### config.mk
export PLATFORM = asap7
export DESIGN_NAME = change_dispenser_flat
export DESIGN_NICKNAME = d
export VERILOG_FILES = /design/src/rtl/change_pkg.sv /design/src/rtl/change_dispenser_if.sv /design/src/rtl/change_dispenser_coin_selector.sv /design/src/rtl/change_dispenser.sv /design/src/flat_wrapper.sv
export SDC_FILE = /design/constraint.sdc
export NUM_CORES = 1
export LEC_CHECK = 0
export BUFFER_PORTS_ARGS = -buffer_cell BUFx2_ASAP7_75t_R
export CORE_MARGIN = 3
export CORE_UTILIZATION = 35
export CORNER = BC
export DETAILED_ROUTE_END_ITERATION = 10
export PLACE_DENSITY = 0.62
export SYNTH_ARGS = -nofsm -noshare
export SYNTH_HDL_FRONTEND = slang
export SYNTH_HIERARCHICAL = 1
export SYNTH_MINIMUM_KEEP_SIZE = 0
export SYNTH_SLANG_ARGS = --single-unit
### constraint.sdc
# times in ps, capacitances in fF
create_clock -name clk -period 325 [get_ports clk]
set_clock_uncertainty 15 [all_clocks]
set_input_delay 16.25 -clock clk [delete_from_list [all_inputs] [get_ports clk]]
set_output_delay 16.25 -clock clk [all_outputs]
set_load 2 [all_outputs]
### src/rtl/change_pkg.sv
// change_pkg: coin codes, coin value table, FSM states and amount width for the change dispenser
package change_pkg;
  localparam int AW = 11;
  typedef enum logic [2:0] {C_NONE, C_1, C_2, C_5, C_10, C_20, C_50} coin_t;
  typedef enum logic [1:0] {IDLE, SELECT, EJECT, DONE} state_t;
  localparam logic [AW-1:0] COIN_VAL [8] = '{11'd0, 11'd1, 11'd2, 11'd5, 11'd10, 11'd20, 11'd50, 11'd0};
  function automatic logic [AW-1:0] coin_value(input logic [2:0] c);
    return COIN_VAL[c];
  endfunction
endpackage

### src/rtl/change_dispenser_if.sv
// change_dispenser_if: request, ejector, refill and completion signals of the change dispenser
interface change_dispenser_if;
  import change_pkg::*;
  logic req_valid, req_ready;
  logic [AW-1:0] req_amount;
  logic eject_valid, eject_ready;
  logic [2:0] eject_coin;
  logic refill_valid;
  logic [2:0] refill_coin;
  logic [7:0] refill_cnt;
  logic done, error;
  logic [AW-1:0] short_amount;
  modport slave(input req_valid, req_amount, eject_ready, refill_valid, refill_coin, refill_cnt,
                output req_ready, eject_valid, eject_coin, done, short_amount, error);
  modport master(output req_valid, req_amount, eject_ready, refill_valid, refill_coin, refill_cnt,
                 input req_ready, eject_valid, eject_coin, done, short_amount, error);
endinterface

### src/rtl/change_dispenser_coin_selector.sv
// coin_selector: largest non-empty coin whose value fits in the remaining amount
module coin_selector
  import change_pkg::*;
(
  input  logic [AW-1:0] remaining,
  input  logic [5:0]    nonempty,
  output logic          valid,
  output logic [2:0]    coin
);
  always_comb begin
    valid = 1'b0;
    coin = C_NONE;
    for (int i = 0; i < 6; i++)
      if (nonempty[i] && coin_value(3'(i + 1)) <= remaining) begin
        valid = 1'b1;
        coin = 3'(i + 1);
      end
  end
endmodule

### src/rtl/change_dispenser.sv
// change_dispenser: greedy change payout from six saturating coin tubes
module change_dispenser
  import change_pkg::*;
#(
  parameter int TUBE_INIT = 8,
  parameter int TUBE_MAX  = 255
) (
  input logic clk,
  input logic rst,
  change_dispenser_if.slave bus
);
  state_t state, nxt;
  logic [AW-1:0] remaining;
  logic [2:0] coin, sel_coin;
  logic sel_valid, eject_hs;
  logic [5:0] nonempty;
  assign eject_hs = state == EJECT && bus.eject_ready;
  coin_selector u_sel (.remaining(remaining), .nonempty(nonempty), .valid(sel_valid), .coin(sel_coin));
  // Refill and eject may hit the same tube in one cycle; both are folded into one saturating update.
  for (genvar g = 0; g < 6; g++) begin : g_tube
    logic [7:0] cnt;
    logic [8:0] sum;
    assign sum = {1'b0, cnt}
               + (bus.refill_valid && bus.refill_coin == 3'(g + 1) ? {1'b0, bus.refill_cnt} : 9'd0)
               - {8'd0, eject_hs && coin == 3'(g + 1)};
    assign nonempty[g] = |cnt;
    always_ff @(posedge clk or posedge rst)
      if (rst) cnt <= 8'(TUBE_INIT);
      else cnt <= sum > 9'(TUBE_MAX) ? 8'(TUBE_MAX) : sum[7:0];
  end
  always_ff @(posedge clk or posedge rst)
    if (rst) state <= IDLE;
    else state <= nxt;
  always_comb begin
    nxt = state == IDLE   ? (bus.req_valid ? SELECT : IDLE) :
          state == SELECT ? (sel_valid ? EJECT : DONE) :
          state == EJECT  ? (bus.eject_ready ? SELECT : EJECT) : IDLE;
  end
  always_ff @(posedge clk or posedge rst)
    if (rst) begin
      remaining <= '0;
      coin <= C_NONE;
      bus.short_amount <= '0;
      bus.error <= 1'b0;
    end else begin
      if (state == IDLE && bus.req_valid) remaining <= bus.req_amount;
      if (state == SELECT) begin
        coin <= sel_coin;
        if (!sel_valid) begin
          bus.short_amount <= remaining;
          bus.error <= |remaining;
        end
      end
      if (eject_hs) remaining <= remaining - coin_value(coin);
    end
  assign bus.req_ready = state == IDLE;
  assign bus.eject_valid = state == EJECT;
  assign bus.eject_coin = state == EJECT ? coin : C_NONE;
  assign bus.done = state == DONE;
endmodule
### src/flat_wrapper.sv
// flat-port wrapper written by rule: the top's interface ports become plain ports
module change_dispenser_flat import change_pkg::*;
#(
  parameter int TUBE_INIT = 8,
  parameter int TUBE_MAX  = 255
)
  (clk, rst, bus_req_valid, bus_req_amount, bus_eject_ready, bus_refill_valid, bus_refill_coin, bus_refill_cnt, bus_req_ready, bus_eject_valid, bus_eject_coin, bus_done, bus_short_amount, bus_error);
  change_dispenser_if bus_i ();
  input logic clk;
  input logic rst;
  input wire logic [$bits(bus_i.req_valid)-1:0] bus_req_valid;
  input wire logic [$bits(bus_i.req_amount)-1:0] bus_req_amount;
  input wire logic [$bits(bus_i.eject_ready)-1:0] bus_eject_ready;
  input wire logic [$bits(bus_i.refill_valid)-1:0] bus_refill_valid;
  input wire logic [$bits(bus_i.refill_coin)-1:0] bus_refill_coin;
  input wire logic [$bits(bus_i.refill_cnt)-1:0] bus_refill_cnt;
  output wire logic [$bits(bus_i.req_ready)-1:0] bus_req_ready;
  output wire logic [$bits(bus_i.eject_valid)-1:0] bus_eject_valid;
  output wire logic [$bits(bus_i.eject_coin)-1:0] bus_eject_coin;
  output wire logic [$bits(bus_i.done)-1:0] bus_done;
  output wire logic [$bits(bus_i.short_amount)-1:0] bus_short_amount;
  output wire logic [$bits(bus_i.error)-1:0] bus_error;
  assign bus_i.req_valid = bus_req_valid;
  assign bus_i.req_amount = bus_req_amount;
  assign bus_i.eject_ready = bus_eject_ready;
  assign bus_i.refill_valid = bus_refill_valid;
  assign bus_i.refill_coin = bus_refill_coin;
  assign bus_i.refill_cnt = bus_refill_cnt;
  assign bus_req_ready = bus_i.req_ready;
  assign bus_eject_valid = bus_i.eject_valid;
  assign bus_eject_coin = bus_i.eject_coin;
  assign bus_done = bus_i.done;
  assign bus_short_amount = bus_i.short_amount;
  assign bus_error = bus_i.error;
  change_dispenser #(.TUBE_INIT(TUBE_INIT), .TUBE_MAX(TUBE_MAX)) u_core (.clk(clk), .rst(rst), .bus(bus_i));
endmodule
### asap7_excerpts/config.mk
# Excerpt of asap7/config.mk
# The design's config.mk overrides what is set with ?=.
export DONT_USE_CELLS          = *x1p*_ASAP7* *xp*_ASAP7*
export DONT_USE_CELLS          += SDF* ICG*
export IO_PLACER_H             ?= M4
export IO_PLACER_V             ?= M5
export PLACE_DENSITY ?= 0.60
export MIN_ROUTING_LAYER       ?= M2
export MIN_CLK_ROUTING_LAYER   ?= M4
export MAX_ROUTING_LAYER       ?= M7
### asap7_excerpts/tech.lef
# Excerpt of asap7/lef/asap7_tech_1x_201209.lef
LAYER M2
  TYPE ROUTING ;
  DIRECTION HORIZONTAL ;
  WIDTH 0.018 ;
  PITCH 0.045 0.036 ;
END M2
LAYER M3
  TYPE ROUTING ;
  DIRECTION VERTICAL ;
  PITCH 0.036 ;
  WIDTH 0.018 ;
END M3
LAYER M4
  TYPE ROUTING ;
  DIRECTION HORIZONTAL ;
  PITCH 0.048 ;
  WIDTH 0.024 ;
END M4
LAYER M5
  TYPE ROUTING ;
  DIRECTION VERTICAL ;
  PITCH 0.048 ;
  WIDTH 0.024 ;
END M5
LAYER M6
  TYPE ROUTING ;
  DIRECTION HORIZONTAL ;
  PITCH 0.064 ;
  WIDTH 0.032 ;
END M6
LAYER M7
  TYPE ROUTING ;
  DIRECTION VERTICAL ;
  PITCH 0.064 ;
  WIDTH 0.032 ;
  TYPE ROUTING ;
  DIRECTION VERTICAL ;
END M7
# Excerpt of asap7/lef/asap7sc7p5t_28_R_1x_220121a.lef
SITE asap7sc7p5t
  CLASS CORE ;
  SIZE 0.054 BY 0.270 ;
END asap7sc7p5t
### asap7_excerpts/setRC.tcl
# Excerpt of asap7/setRC.tcl
# kohm/um and fF/um, for estimates until the routed wires are extracted.
set_layer_rc -layer M2 -resistance 4.62311E-02 -capacitance 1.84542E-01
set_layer_rc -layer M3 -resistance 3.63251E-02 -capacitance 1.53955E-01
set_layer_rc -layer M4 -resistance 2.03083E-02 -capacitance 1.89434E-01
set_layer_rc -layer M5 -resistance 1.93005E-02 -capacitance 1.71593E-01
set_layer_rc -layer M6 -resistance 1.18619E-02 -capacitance 1.76146E-01
set_layer_rc -layer M7 -resistance 1.25311E-02 -capacitance 1.47030E-01
set_wire_rc -signal -resistance 3.23151E-02 -capacitance 1.73323E-01
set_wire_rc -clock -resistance 5.13971E-02 -capacitance 1.44549E-01
### asap7_excerpts/cells.lib
/* Parts of the Liberty data used for synthesis and timing (excerpt, values as in the source).
   Cells: for some kinds of gate, the type with the most total area after synthesis of run 1. It
   also covers part of the worst setup path after layout of run 1. Delay tables are given for some
   arcs of that path, cut to the rows and columns near its slews and loads. Where several tables fit
   an arc's edges, the slowest sets its delay; tables that set no delay on this path are left out.
   Units and nominal conditions, the same in each file, are given once. Everything else is left out.
   */
/* asap7/lib/NLDM/asap7sc7p5t_AO_RVT_FF_nldm_211120.lib.gz */
library (asap7sc7p5t_AO_RVT_FF_nldm_211120) {
  delay_model : table_lookup;
  capacitive_load_unit (1,ff);
  leakage_power_unit : "1pW";
  time_unit : "1ps";
  voltage_unit : "1V";
  nom_temperature : 0;
  nom_voltage : 0.77;
  operating_conditions (PVT_0P77V_0C) {
    process : 1;
    temperature : 0;
    voltage : 0.77;
  }
  cell (AO21x1_ASAP7_75t_R) {
    area : 0.08748;
    leakage_power () {
      value : 82.0151;
    }
    pin (Y) {
      direction : output;
      function : "(A1 * A2) + (B)";
      max_capacitance : 46.08;
    }
    pin (A1) {
      direction : input;
      capacitance : 0.620008;
    }
    pin (A2) {
      direction : input;
      capacitance : 0.634173;
    }
    pin (B) {
      direction : input;
      capacitance : 0.634463;
    }
  }
}
/* asap7/lib/NLDM/asap7sc7p5t_OA_RVT_FF_nldm_211120.lib.gz */
library (asap7sc7p5t_OA_RVT_FF_nldm_211120) {
  cell (OA21x2_ASAP7_75t_R) {
    area : 0.10206;
    leakage_power () {
      value : 118.393;
    }
    pin (Y) {
      direction : output;
      function : "(A1 * B) + (A2 * B)";
      max_capacitance : 92.16;
    }
    pin (A1) {
      direction : input;
      capacitance : 0.618357;
    }
    pin (A2) {
      direction : input;
      capacitance : 0.64849;
    }
    pin (B) {
      direction : input;
      capacitance : 0.636321;
    }
  }
}
/* asap7/lib/NLDM/asap7sc7p5t_SIMPLE_RVT_FF_nldm_211120.lib.gz */
library (asap7sc7p5t_SIMPLE_RVT_FF_nldm_250407) {
  lu_table_template (delay_template_7x7) {
    variable_1 : input_net_transition;
    variable_2 : total_output_net_capacitance;
  }
  cell (AND3x1_ASAP7_75t_R) {
    area : 0.08748;
    pin (Y) {
      direction : output;
      function : "(A * B * C)";
      max_capacitance : 46.08;
      timing () {
        related_pin : "A";
        timing_sense : positive_unate;
        timing_type : combinational;
        cell_fall (delay_template_7x7) {
          index_1 ("5, 10, 20, 40");
          index_2 ("0.72, 1.44, 2.88");
          values ( \
            "10.2643, 12.181, 15.6693", \
            "11.8677, 13.7837, 17.2888", \
            "14.2767, 16.2625, 19.8274", \
            "17.5378, 19.602, 23.245" \
          );
        }
      }
    }
    pin (A) {
      direction : input;
      capacitance : 0.653322;
    }
    pin (B) {
      direction : input;
      capacitance : 0.612447;
    }
    pin (C) {
      direction : input;
      capacitance : 0.645417;
    }
  }
  cell (FAx1_ASAP7_75t_R) {
    area : 0.20412;
    pin (CON) {
      direction : output;
      function : "(!A * !B) + (!A * !CI) + (!B * !CI)";
      max_capacitance : 46.08;
      timing () {
        related_pin : "A";
        timing_sense : negative_unate;
        timing_type : combinational;
        when : "(!B * CI)";
        cell_fall (delay_template_7x7) {
          index_1 ("10, 20");
          index_2 ("0.72, 1.44, 2.88");
          values ( \
            "12.3864, 15.3753, 21.2833", \
            "14.2631, 17.4043, 23.3177" \
          );
        }
      }
    }
    pin (SN) {
      direction : output;
      function : "(A * B * !CI) + (A * !B * CI) + (!A * B * CI) + (!A * !B * !CI)";
      max_capacitance : 46.08;
    }
    pin (A) {
      direction : input;
      capacitance : 2.04328;
    }
    pin (B) {
      direction : input;
      capacitance : 2.24198;
    }
    pin (CI) {
      direction : input;
      capacitance : 1.65129;
    }
  }
  cell (NAND2x1_ASAP7_75t_R) {
    area : 0.08748;
    pin (Y) {
      direction : output;
      function : "(!A) + (!B)";
      max_capacitance : 46.08;
      timing () {
        related_pin : "B";
        timing_sense : negative_unate;
        timing_type : combinational;
        cell_rise (delay_template_7x7) {
          index_1 ("5, 10");
          index_2 ("0.72, 1.44, 2.88, 5.76");
          values ( \
            "6.22961, 8.31209, 12.2772, 19.9626", \
            "7.80387, 9.91639, 13.8902, 21.6295" \
          );
        }
      }
    }
    pin (A) {
      direction : input;
      capacitance : 1.07898;
    }
    pin (B) {
      direction : input;
      capacitance : 1.08055;
    }
  }
  cell (NOR2x2_ASAP7_75t_R) {
    area : 0.1458;
    pin (Y) {
      direction : output;
      function : "(!A * !B)";
      max_capacitance : 92.16;
      timing () {
        related_pin : "A";
        timing_sense : negative_unate;
        timing_type : combinational;
        cell_fall (delay_template_7x7) {
          index_1 ("10, 20, 40");
          index_2 ("1.44, 2.88, 5.76");
          values ( \
            "8.44666, 10.2645, 13.7471", \
            "10.7156, 13.02, 16.8879", \
            "13.7775, 16.8085, 21.8272" \
          );
        }
      }
    }
    pin (A) {
      direction : input;
      capacitance : 2.10831;
    }
    pin (B) {
      direction : input;
      capacitance : 2.22658;
    }
  }
  cell (OR5x1_ASAP7_75t_R) {
    area : 0.11664;
    pin (Y) {
      direction : output;
      function : "(A) + (B) + (C) + (D) + (E)";
      max_capacitance : 46.08;
      timing () {
        related_pin : "A";
        timing_sense : positive_unate;
        timing_type : combinational;
        cell_fall (delay_template_7x7) {
          index_1 ("20, 40");
          index_2 ("0.72, 1.44");
          values ( \
            "28.3299, 31.511", \
            "33.325, 36.5633" \
          );
        }
      }
    }
    pin (A) {
      direction : input;
      capacitance : 0.56734;
    }
    pin (B) {
      direction : input;
      capacitance : 0.522478;
    }
    pin (C) {
      direction : input;
      capacitance : 0.520474;
    }
    pin (D) {
      direction : input;
      capacitance : 0.52088;
    }
    pin (E) {
      direction : input;
      capacitance : 0.561649;
    }
  }
  cell (XNOR2x2_ASAP7_75t_R) {
    area : 0.16038;
    cell_leakage_power : 154.365;
    leakage_power () {
      value : 154.365;
    }
    pin (Y) {
      direction : output;
      function : "(A * B) + (!A * !B)";
      max_capacitance : 92.16;
    }
    pin (A) {
      direction : input;
      capacitance : 1.08224;
    }
    pin (B) {
      direction : input;
      capacitance : 1.01434;
    }
  }
  cell (XOR2x2_ASAP7_75t_R) {
    area : 0.16038;
    pin (Y) {
      direction : output;
      function : "(A * !B) + (!A * B)";
      max_capacitance : 92.16;
      timing () {
        related_pin : "B";
        timing_sense : non_unate;
        timing_type : combinational;
        cell_rise (delay_template_7x7) {
          index_1 ("5, 10, 20");
          index_2 ("1.44, 2.88");
          values ( \
            "23.7563, 26.3745", \
            "25.3921, 28.0178", \
            "28.3523, 30.9757" \
          );
        }
      }
    }
    pin (A) {
      direction : input;
      capacitance : 0.995826;
    }
    pin (B) {
      direction : input;
      capacitance : 1.08174;
    }
  }
}
/* asap7/lib/NLDM/asap7sc7p5t_SEQ_RVT_FF_nldm_220123.lib */
library (asap7sc7p5t_SEQ_RVT_FF_nldm_220123) {
  lu_table_template (delay_template_7x7) {
    variable_1 : input_net_transition;
    variable_2 : total_output_net_capacitance;
  }
  cell (DFFASRHQNx1_ASAP7_75t_R) {
    area : 0.37908;
    leakage_power () {
      value : 190.671;
    }
    pin (QN) {
      direction : output;
      function : "IQN";
      max_capacitance : 46.08;
      timing () {
        related_pin : "CLK";
        timing_sense : non_unate;
        timing_type : rising_edge;
        cell_fall (delay_template_7x7) {
          index_1 ("20, 40");
          index_2 ("0.72, 1.44, 2.88");
          values ( \
            "40.8568, 44.7739, 51.0991", \
            "45.0069, 48.9207, 55.2367" \
          );
        }
      }
    }
    pin (CLK) {
      direction : input;
      capacitance : 0.503152;
    }
    pin (D) {
      direction : input;
      capacitance : 0.623429;
    }
    pin (RESETN) {
      direction : input;
      capacitance : 0.802909;
    }
    pin (SETN) {
      direction : input;
      capacitance : 1.16446;
    }
    ff (IQN,IQNN) {
      clear : "!SETN";
      clocked_on : "CLK";
      next_state : "!D";
      preset : "!RESETN";
    }
  }
}
Use of the excerpt's cells after synthesis of run 1
Cells by type: DFFASRHQNx1 (count 76, total area 28.810 sq um); XNOR2x2 (count 80, total area 12.830 sq um); OA21x2 (count 77, total area 7.859 sq um); AO21x1 (count 71, total area 6.211 sq um); NAND2x1 (count 68, total area 5.949 sq um); AND3x1 (count 46, total area 4.024 sq um); XOR2x2 (count 18, total area 2.887 sq um); FAx1 (count 9, total area 1.837 sq um); OR5x1 (count 15, total area 1.750 sq um); other types (47) (count 678, total area 69.517 sq um); total (count 1138, total area 141.674 sq um).

Cell delays on the worst setup path of the routed design of run 1
With extracted wires. A load is pins plus wire; the timer also models wire resistance, so a delay can differ from the table's value at that load.

Path kind: flip-flop to flip-flop. Launch clock arrival: 50.0 ps.

Arc by arc: DFFASRHQNx1 (timing arc CLK -> QN, edges rise -> fall, wire delay to the input 0.0 ps, input transition 21.7 ps, load capacitance 1.83 fF, arc delay 46.8 ps); NAND2x1 (timing arc A -> Y, edges fall -> rise, wire delay to the input 0.1 ps, input transition 21.5 ps, load capacitance 3.00 fF, arc delay 19.5 ps); NOR2x2 (timing arc A -> Y, edges rise -> fall, wire delay to the input 0.3 ps, input transition 25.0 ps, load capacitance 2.18 fF, arc delay 12.7 ps); AND3x4 (timing arc A -> Y, edges fall -> fall, wire delay to the input 0.2 ps, input transition 13.6 ps, load capacitance 2.98 fF, arc delay 19.7 ps); XOR2x2 (timing arc B -> Y, edges fall -> rise, wire delay to the input 1.0 ps, input transition 9.7 ps, load capacitance 1.46 fF, arc delay 25.3 ps); OR2x2 (timing arc B -> Y, edges rise -> rise, wire delay to the input 0.1 ps, input transition 9.0 ps, load capacitance 2.82 fF, arc delay 16.9 ps); FAx1 (timing arc A -> CON, edges rise -> fall, wire delay to the input 0.2 ps, input transition 12.2 ps, load capacitance 0.72 fF, arc delay 12.8 ps); INVx1 (timing arc A -> Y, edges fall -> rise, wire delay to the input 0.0 ps, input transition 18.3 ps, load capacitance 3.65 fF, arc delay 17.4 ps); FAx1 (timing arc CI -> CON, edges rise -> fall, wire delay to the input 0.4 ps, input transition 25.9 ps, load capacitance 2.91 fF, arc delay 26.3 ps); OR5x1 (timing arc A -> Y, edges fall -> fall, wire delay to the input 0.2 ps, input transition 38.0 ps, load capacitance 0.76 fF, arc delay 33.0 ps); AND3x1 (timing arc A -> Y, edges fall -> fall, wire delay to the input 0.1 ps, input transition 12.0 ps, load capacitance 1.27 fF, arc delay 13.8 ps); NAND2x1 (timing arc B -> Y, edges fall -> rise, wire delay to the input 0.2 ps, input transition 8.8 ps, load capacitance 1.97 fF, arc delay 10.9 ps); MAJx2 (timing arc C -> Y, edges rise -> rise, wire delay to the input 0.3 ps, input transition 17.5 ps, load capacitance 1.16 fF, arc delay 19.2 ps); XNOR2x2 (timing arc A -> Y, edges rise -> rise, wire delay to the input 0.1 ps, input transition 8.6 ps, load capacitance 0.59 fF, arc delay 20.2 ps); OR2x2 (timing arc A -> Y, edges rise -> rise, wire delay to the input 0.0 ps, input transition 6.3 ps, load capacitance 0.77 fF, arc delay 13.6 ps).

Data arrival time: 360.9 ps. Required time: 347.9 ps. Setup slack: -13.0 ps.

==> results of run 1 <==
Yosys cell counts (all sizes together):
cell type    n
OA22         3
INV        101
OA211       24
AOI22        6
AND4        41
AO222        2
OR2         61
AO21        73
OR5         16
OAI21       25
NOR2        41
XOR2        19
OR3         51
OA21        77
OA33         3
MAJ         10
DFFASRHQN   76
XNOR2       80
NOR3         7
NAND2       69
AO221       10
AOI21       17
TIEHI        1
OA31        14
OAI22        3
AO33         1
AO32        18
AND5        22
NAND3        5
FA           9
AND3        47
AND2        63
AO31        13
AO22        11
AO211        4
BUF         73
OR4         29
AOI221       4
AOI211       9
power breakdown:
group          switching, W  leakage [nW]  internal (W)  total, W
registers          0.000159          9.08      0.000569  0.000728
clock network      0.000164          1.32     0.0000868  0.000251
logic               0.00165          93.4       0.00208   0.00373
total               0.00198           104       0.00274   0.00471
what timing repair did:
item,4_1_cts,5_1_grt
gates cloned,0,0
gates resized for setup,12,12
endpoints found under the hold margin,43,0
setup buffers,9,11
hold buffers,41,0
pin swaps,25,45
setup endpoints to repair,38,41
worst max-delay path by stage:
stage | from | slack (ps) | end | depth (start not counted)
detailed placement | u_core/coin[0] | -20 | u_core/g_tube[0].cnt[2] | 14
finish | u_core/state[0] | -13 | u_core/g_tube[0].cnt[5] | 14
global route | u_core/state[0] | -22 | u_core/g_tube[0].cnt[1] | 15
CTS | u_core/coin[0] | -15 | u_core/g_tube[0].cnt[5] | 14
global placement | u_core/coin[0] | -20 | u_core/g_tube[0].cnt[1] | 14
floorplan | u_core/state[1] | -16 | u_core/g_tube[0].cnt[1] | 14
critical path: stages, from the launching register on:
cell	delay, ps
DFFASRHQNx1	47
NAND2x1	19
NOR2x2	13
AND3x4	20
XOR2x2	25
OR2x2	17
FAx1	13
INVx1	17
FAx1	26
OR5x1	33
AND3x1	14
NAND2x1	11
MAJx2	19
XNOR2x2	20
OR2x2	14
stage by stage:
stage / instance area [um2] / total power [W] / utilization [%] / setup WS (ps) / std cells
CTS: 162.0 / 0.004615 / 40.92 / -14.62 / 1496
finish: 163.5 / 0.004713 / 41.29 / -13.04 / 1507
floorplan: 145.3 / 0.003892 / - / -16.06 / 1213
global placement: 155.3 / 0.004265 / 39.22 / -20.25 / 1431
global route: 163.5 / 0.004891 / 41.29 / -21.78 / 1507
detailed placement: 155.3 / 0.004286 / 39.22 / -20.46 / 1431
logic make-up (layout without fill, tap and decap cells):
kind of cell    count (synthesis)  in the layout  share of synthesized area [%]
flops                          76             76                          20.34
other cells                     1             76                        0.03087
simple gates                  452            452                          30.75
buf+inv                       174            322                          7.842
fa+ha+maj                      19             19                          2.223
xor+xnor                       99             99                          11.22
compound gates                317            317                          27.60
flip-flops by register name, summed over array words and instances, names as in the netlist:
name                     cells
u_core/bus.error             1
u_core/remaining            11
u_core/state                 2
u_core/g_tube.cnt           48
u_core/coin                  3
u_core/bus.short_amount     11
routing by layer:
| metal | track usage (%) | vias to the layer above | share of wire, % |
|---|---|---|---|
| M3 | 12.53 | 662 | 50 |
| M4 | 0.9980 | 64 | 7.6 |
| M2 | 14.39 | 6531 | 40 |
| M6 | 0 | 0 | 0 |
| M1 | - | 4442 | - |
| M5 | 1.582 | 2 | 3.2 |
| M7 | 0 | - | 0 |
layout make-up:
class / instances / area, um2
Inverter: 101 / 4.607
Clock inverter: 7 / 1.414
Timing Repair Buffer: 205 / 17.39
Tie cell: 76 / 3.324
Clock buffer: 9 / 0.9185
Multi-Input combinational cell: 887 / 102.8
Sequential cell: 76 / 28.81
Tap cell: 146 / 4.257
Fill cell: 1964 / 232.4
==> reports/results.ini, run 1 <==
[detailed_routing]
num_vias = 11700
m3_length_mm = 1.754
drc = 0
via_per_inst = 7.764
route.m4.wl_um = 267
wl_m2_mm = 1.400
ant_nets = 0
wl_mm = 3.535
wl_per_cell_um = 2.346
drt-pass1-iter-count = 4
drtIter0Drc = 232

[place]
gp_congestion = 0.5751
portBuffers = 44
dp_hpwl_mm = 2.729

[sta]
relSlewSlack_pct = 72.43
setup_tns_ps = -130.9
worst_slew_pin_slew_ps = 88.22
slew_viol_final = 0
hold_slack_ps = 4.913
finalHoldViolCount = 0
finalCriticalPeriod_ps = 338.0
finalCritPeriodShare_pct = 104.0
finalSetupViolations = 19
fmax_ghz = 2.958
rsz0062_at_grt = yes
fin_ws_ps = -13.04

[floorplanning]
fp.dieH_um = 26.12
ioPinCount = 45
num_rows = 73
dieWidth_um = 26.12
core_um2 = 395.9
die_area_um2 = 682.2
initial_core_util_pct = 35.78

[clocking]
htreeDepth = 3
root_buffer = BUFx4
cts_tree = built
clock_latency_ps = 53
cts_buffer_depth = 2
cts_inserted_buffers = 9
cts_sinks = 76
clk_pin_slew_ps = 24

[min_path]
min_to = u_core/remaining[0]
whs_path_depth = 5
hp-start = bus_req_amount[0]
hp-class = in -> reg

[worst_setup_path]
cp-end-kind = flop
r2r-end = u_core/g_tube[0].cnt[5]
cp.arrival_ps = 361
required_ps = 348
critPathKind = reg -> reg
r2r_start = u_core/state[0]
cp-start-kind = flop
cp_max_fo = 4
worstRegToRegCells = 14
rrSetupSlack_ps = -13

[logic_synthesis]
ys_ff_latch = 76
ys.warnings.count = 34
syn_inst = 1138
synthTopCellsByArea = DFFASRHQNx1 20%, XNOR2x2 9.1%, OA21x2 5.5%, AO21x1 4.4%, NAND2x1 4.2%
yosysTopAreaCell = DFFASRHQNx1
syn_avg_cell_area_um2 = 0.1245
ys_seq_area_share_pct = 20.34
synth.distinct_cells = 56
synthesis.area_um2 = 141.7
synth_top_area_share_pct = 20.34

[global_route]
grt_pass1_vias = 10410
grtUsageTotal_pct = 6.121
overflow = 0
grt_max_degree = 39
grt_pass1_wl_mm = 5.489

[power]
peakVddDrop_mv = 5.793
p_leak_nw = 103.8
powerDensity_nw_per_um2 = 28830

[layout]
finalNetCount = 1392
final_cell_mix = 108 x BUFx3, 94 x INVx1, 85 x BUFx2
num_antenna_cells = 0
drive_above_1_share_pct = 46.22
final_common_cell = BUFx3
area_delta_synth_final_pct = 15.40

[status]
status = complete, but fails checks
failed_checks = setup timing

[flow_run]
cap_violations = 0

Power figures use the tool's default switching activity.
==> run 2, diff against run 1 <==
--- a/config.mk
+++ b/config.mk
@@ -10,7 +10,8 @@
 export CORE_UTILIZATION = 35
 export CORNER = BC
 export DETAILED_ROUTE_END_ITERATION = 10
-export PLACE_DENSITY = 0.62
+export HOLD_SLACK_MARGIN = 15.0
+export PLACE_DENSITY = 0.6
 export SYNTH_ARGS = -nofsm -noshare
 export SYNTH_HDL_FRONTEND = slang
 export SYNTH_HIERARCHICAL = 1
==> constraint.sdc (replaced) <==
# times in ps, capacitances in fF
create_clock -name clk -period 400 [get_ports clk]
set_clock_uncertainty 15 [all_clocks]
set_input_delay 20 -clock clk [delete_from_list [all_inputs] [get_ports clk]]
set_output_delay 20 -clock clk [all_outputs]
set_load 2 [all_outputs]
==> reports/results.ini, run 2 (synthesis results as in run 1) <==
[worst_setup_path]
cp_max_fo = 8
required_ps = 433
cp-start-kind = flop
crit_path_max_incr_delay_ps = 62
cp.arrival_ps = 403
critPathKind = reg -> reg
crit_top_cell = AND3x1
cp_slowest_cell = DFFASRHQNx1
cp-end-kind = flop
crit_chain = NOR2x1, AND3x1, AND3x1, NOR2x1, OR2x2, FAx1, INVx1, AO31x2, AO33x2, AO31x2, AND3x1, AO21x2, OR3x2
rrSetupSlack_ps = 30

[layout]
num_antenna_cells = 0
multi_input_area_um2 = 101.7
final_common_cell = BUFx2
area_delta_synth_final_pct = 8.727
drive_above_1_share_pct = 41.50
fillers = 2043
final_cells = 1423
top_register = u_core/g_tube.cnt
fin_area_um2 = 154.0
largest_reg_flops = 48
seq_area_um2 = 28.81
final_cell_mix = 102 x BUFx2, 96 x INVx1, 80 x XNOR2x2
reg_top3 = u_core/g_tube.cnt: 48 flops, u_core/bus.short_amount: 11 flops, u_core/remaining: 11 flops
finalNetCount = 1308
fin_util_pct = 38.90

[detailed_routing]
drc = 0
wl_m2_mm = 1.418
drt-pass1-iter-count = 4
m3_length_mm = 1.728
drtIter0Drc = 257
ant_nets = 0
wl_per_cell_um = 2.457
num_vias = 11260
route.m4.wl_um = 247
via_per_inst = 7.916
wl_mm = 3.496

[power]
powerDensity_nw_per_um2 = 23330
p_leak_nw = 93.64
peakVddDrop_mv = 4.498
p_total_w = 0.003593

[clocking]
cts_buffer_depth = 2
root_buffer = BUFx4
cts_sinks = 76
htreeDepth = 3
cts_tree = built
clk_pin_slew_ps = 23
cts_inserted_buffers = 9
cts_setup_buffers = 0
clock_latency_ps = 52

[global_route]
grt_pass1_vias = 10060
overflow = 0
grtUsageTotal_pct = 6.074
grt_pass1_wl_mm = 5.407
grt_max_degree = 36

[place]
dp_hpwl_mm = 2.639
gp_congestion = 0.5863
portBuffers = 44
numPlacedInstances = 1349
dpl_cell_area_um2 = 147.5

[floorplanning]
fp.dieH_um = 26.12
dieWidth_um = 26.12
initial_core_util_pct = 35.78
num_rows = 73
core_um2 = 395.9
die_area_um2 = 682.2
ioPinCount = 45

[sta]
rsz0062_at_grt = no
finalSetupViolations = 0
finalCriticalPeriod_ps = 370.0
fmax_ghz = 2.703
setup_tns_ps = 0
relSlewSlack_pct = 61.90
finalCritPeriodShare_pct = 92.50
worst_slew_pin_slew_ps = 121.9
finalHoldViolCount = 0
slew_viol_final = 0

[min_path]
hp-class = in -> reg

[flow_run]
cap_violations = 0

[status]
status = finished, final reports clean

## run 2: cell types whose count changed in the layout (fill, tap and decap cells not counted), sizes merged
cell	previous run	this run
BUF	214	130
## run 2: where the power goes
part           total, W  internal, W  switching [W]
clock network  0.000205    0.0000705       0.000134
registers      0.000667     0.000463       0.000204
logic           0.00272      0.00153        0.00119
total           0.00359      0.00206        0.00153
## run 2: worst paths after layout
check	from	endpoint	depth (start not counted)
max	u_core/coin[2]	u_core/g_tube[4].cnt[7]	13
min	bus_req_valid	u_core/state[0]	5
max reg2reg	u_core/coin[2]	u_core/g_tube[4].cnt[7]	13
min reg2reg	u_core/bus.error	u_core/bus.error	1
max in group asynchronous	rst	u_core/g_tube[3].cnt[6]	8
min in group asynchronous	rst	u_core/g_tube[1].cnt[3]	7
## run 2: cell type report
class                           count  area share (%)
Clock buffer                        9          0.5963
Clock inverter                      7          0.9181
Inverter                          101           2.925
Multi-Input combinational cell    887           66.03
Sequential cell                    76           18.70
Tap cell                          146           2.764
Tie cell                           76           2.158
Timing Repair Buffer              121           5.906
## run 2: timing repair
item / 4_1_cts / 5_1_grt
hold endpoints to repair: 52 / 0
resized for setup: 0 / 0
endpoints found under the setup margin: 0 / 0
hold buffers: 58 / 0
## run 2: per-layer routing
layer  part of all wire (%)  GRT usage, %
M3                       49         12.40
M2                       41         14.35
M7                        0             0
M5                      2.9         1.489
M6                        0             0
M4                      7.1         1.032
## run 2: worst max-delay path: cells and delay by family (launching register included)
family	cells	cell delay (ps)
simple gates	7	162
compound gates	4	90
flops	1	62
fa+ha+maj	1	22
buf+inv	1	11
## run 2: metrics by stage
stage / setup slack (ps) / hold WS, ps
floorplan: 34.96 / 0.3028
global placement: 41.92 / 18.82
detailed placement: 38.06 / 18.46
CTS: 32.65 / 15.75
global route: 21.64 / 16.27
finish: 30.00 / 17.99
==> run 3, diff against run 2 <==
--- a/config.mk
+++ b/config.mk
@@ -9,6 +9,7 @@
 export CORE_MARGIN = 3
 export CORE_UTILIZATION = 35
 export CORNER = BC
+export CTS_BUF_LIST = BUFx16f_ASAP7_75t_R
 export DETAILED_ROUTE_END_ITERATION = 10
 export HOLD_SLACK_MARGIN = 15.0
 export PLACE_DENSITY = 0.6
==> reports/results.ini, run 3 (synthesis results as in run 1) <==
[worst_setup_path]
cp_max_fo = 8
crit_chain = NOR2x1, AND3x1, AND3x1, NOR2x1, OR2x2, FAx1, INVx1, AO31x2, AO33x2, AO31x2, AND3x1, AO21x2, OR3x2
cp_num_buf_inv = 1
cp-end-kind = flop
crit_path_max_incr_delay_ps = 59
crit_top_cell = AND3x1
path_delay_family = simple AND/OR/NAND/NOR gates
cp.arrival_ps = 388
cp-start-kind = flop
critPathKind = reg -> reg
cp_slowest_cell = DFFASRHQNx1
required_ps = 420

[sta]
finalCriticalPeriod_ps = 368.1
slew_viol_final = 0
relSlewSlack_pct = 49.51
finalCritPeriodShare_pct = 92.02
setup_tns_ps = 0
fin_ws_ps = 31.93
hold_slack_ps = 12.39
worst_slew_pin_slew_ps = 161.6
fmax_ghz = 2.717
rsz0062_at_grt = no
finalSetupViolations = 0
finalHoldViolCount = 0

[layout]
finalNetCount = 1288
drive_above_1_share_pct = 40.57
top_register = u_core/g_tube.cnt
final_cell_mix = 96 x INVx1, 82 x BUFx2, 80 x XNOR2x2
reg_top3 = u_core/g_tube.cnt: 48 flops, u_core/bus.short_amount: 11 flops, u_core/remaining: 11 flops
area_delta_synth_final_pct = 9.087
num_antenna_cells = 0
final_common_cell = INVx1
largest_reg_flops = 48

[clocking]
clock_latency_ps = 41
postCtsResizedCells = 0
root_buffer = BUFx16f
htreeDepth = 3
cts_buffer_depth = 2
cts_inserted_buffers = 9
cts_sinks = 76
clk_pin_slew_ps = 11
cts_tree = built

[power]
powerDensity_nw_per_um2 = 24280
p_leak_nw = 94.95
peakVddDrop_mv = 5.017

[floorplanning]
ioPinCount = 45
fp.dieH_um = 26.12
core_um2 = 395.9
initial_core_util_pct = 35.78
die_area_um2 = 682.2
num_rows = 73
dieWidth_um = 26.12

[detailed_routing]
drtIter0Drc = 223
wl_mm = 3.461
via_per_inst = 7.984
wl_per_cell_um = 2.467
m3_length_mm = 1.689
drc = 0
num_vias = 11200
ant_nets = 0
drt-pass1-iter-count = 4
wl_m2_mm = 1.396
route.m4.wl_um = 250

[place]
gp_congestion = 0.5863
dp_hpwl_mm = 2.639
portBuffers = 44
dp_slack_ps = 38.06

[status]
status = finished, final reports clean

[global_route]
grtUsageTotal_pct = 6.010
grt_pass1_wl_mm = 5.346
grt_max_degree = 38
overflow = 0
grt_pass1_vias = 9965

[min_path]
hp-class = in -> async

[flow_run]
cap_violations = 0

==> run 3: cell types whose count changed in the layout (fill, tap and decap cells not counted) <==
cell and change:
BUFx2 -20, BUFx16f +9, BUFx4 -9
==> run 3: tightest hold or removal path, cell delays in order <==
cell	delay [ps]
BUFx2	10
BUFx2	12
BUFx2	13
INVx2	32
==> run 3: worst paths after layout <==
| path | cells after the start | slack, ps | from | to |
|---|---|---|---|---|
| setup / recovery | 13 | 32 | u_core/coin[2] | u_core/g_tube[4].cnt[7] |
| hold / removal | 4 | 12 | rst | u_core/g_tube[1].cnt[5] |
| setup reg to reg | 13 | 32 | u_core/coin[2] | u_core/g_tube[4].cnt[7] |
| hold reg to reg | 1 | 27 | u_core/bus.error | u_core/bus.error |
| max in group asynchronous | 5 | 282 | rst | u_core/g_tube[2].cnt[3] |
| min in group clk | 5 | 19 | bus_req_amount[6] | u_core/remaining[6] |
==> run 3: metal layers <==
| metal | vias to the layer above | global-route usage (%) | part of all wire (%) |
|---|---|---|---|
| M4 | 72 | 1.117 | 7.2 |
| M2 | 6301 | 14.03 | 40 |
| M7 | - | 0 | 0 |
| M6 | 0 | 0 | 0 |
| M5 | 0 | 1.745 | 3.6 |
| M3 | 595 | 12.14 | 49 |
| M1 | 4234 | - | - |
==> run 3: what timing repair did <==
item / CTS / global route
hold buffers: 38 / 0
endpoints found under the hold margin: 44 / 0
setup buffers: 0 / 0
==> run 3: per-stage QoR <==
step,total power [W],instances,instance area (um2),utilization (%)
after floorplan,0.003151,1213,145.0,-
after global placement,0.003326,1349,147.5,37.25
after detailed placement,0.003339,1349,147.5,37.25
after CTS,0.003751,1403,154.5,39.03
after global routing,0.003890,1403,154.5,39.03
final,0.003752,1403,154.5,39.03
==> run 3: power breakdown <==
part | total (W) | internal [W] | switching, W
clock network | 0.000377 | 0.000219 | 0.000158
registers | 0.000671 | 0.000467 | 0.000204
logic | 0.00270 | 0.00151 | 0.00119
==> run 3: layout make-up <==
cell class	count	area, um2
fillers	2031	241.4
multi-input cells	887	101.7
flip-flops and latches	76	28.81
repair buffers	101	7.640
inverters	101	4.505
well taps	146	4.257
tie cells	76	3.324
clock buffers	9	2.887
clock inverters	7	1.414
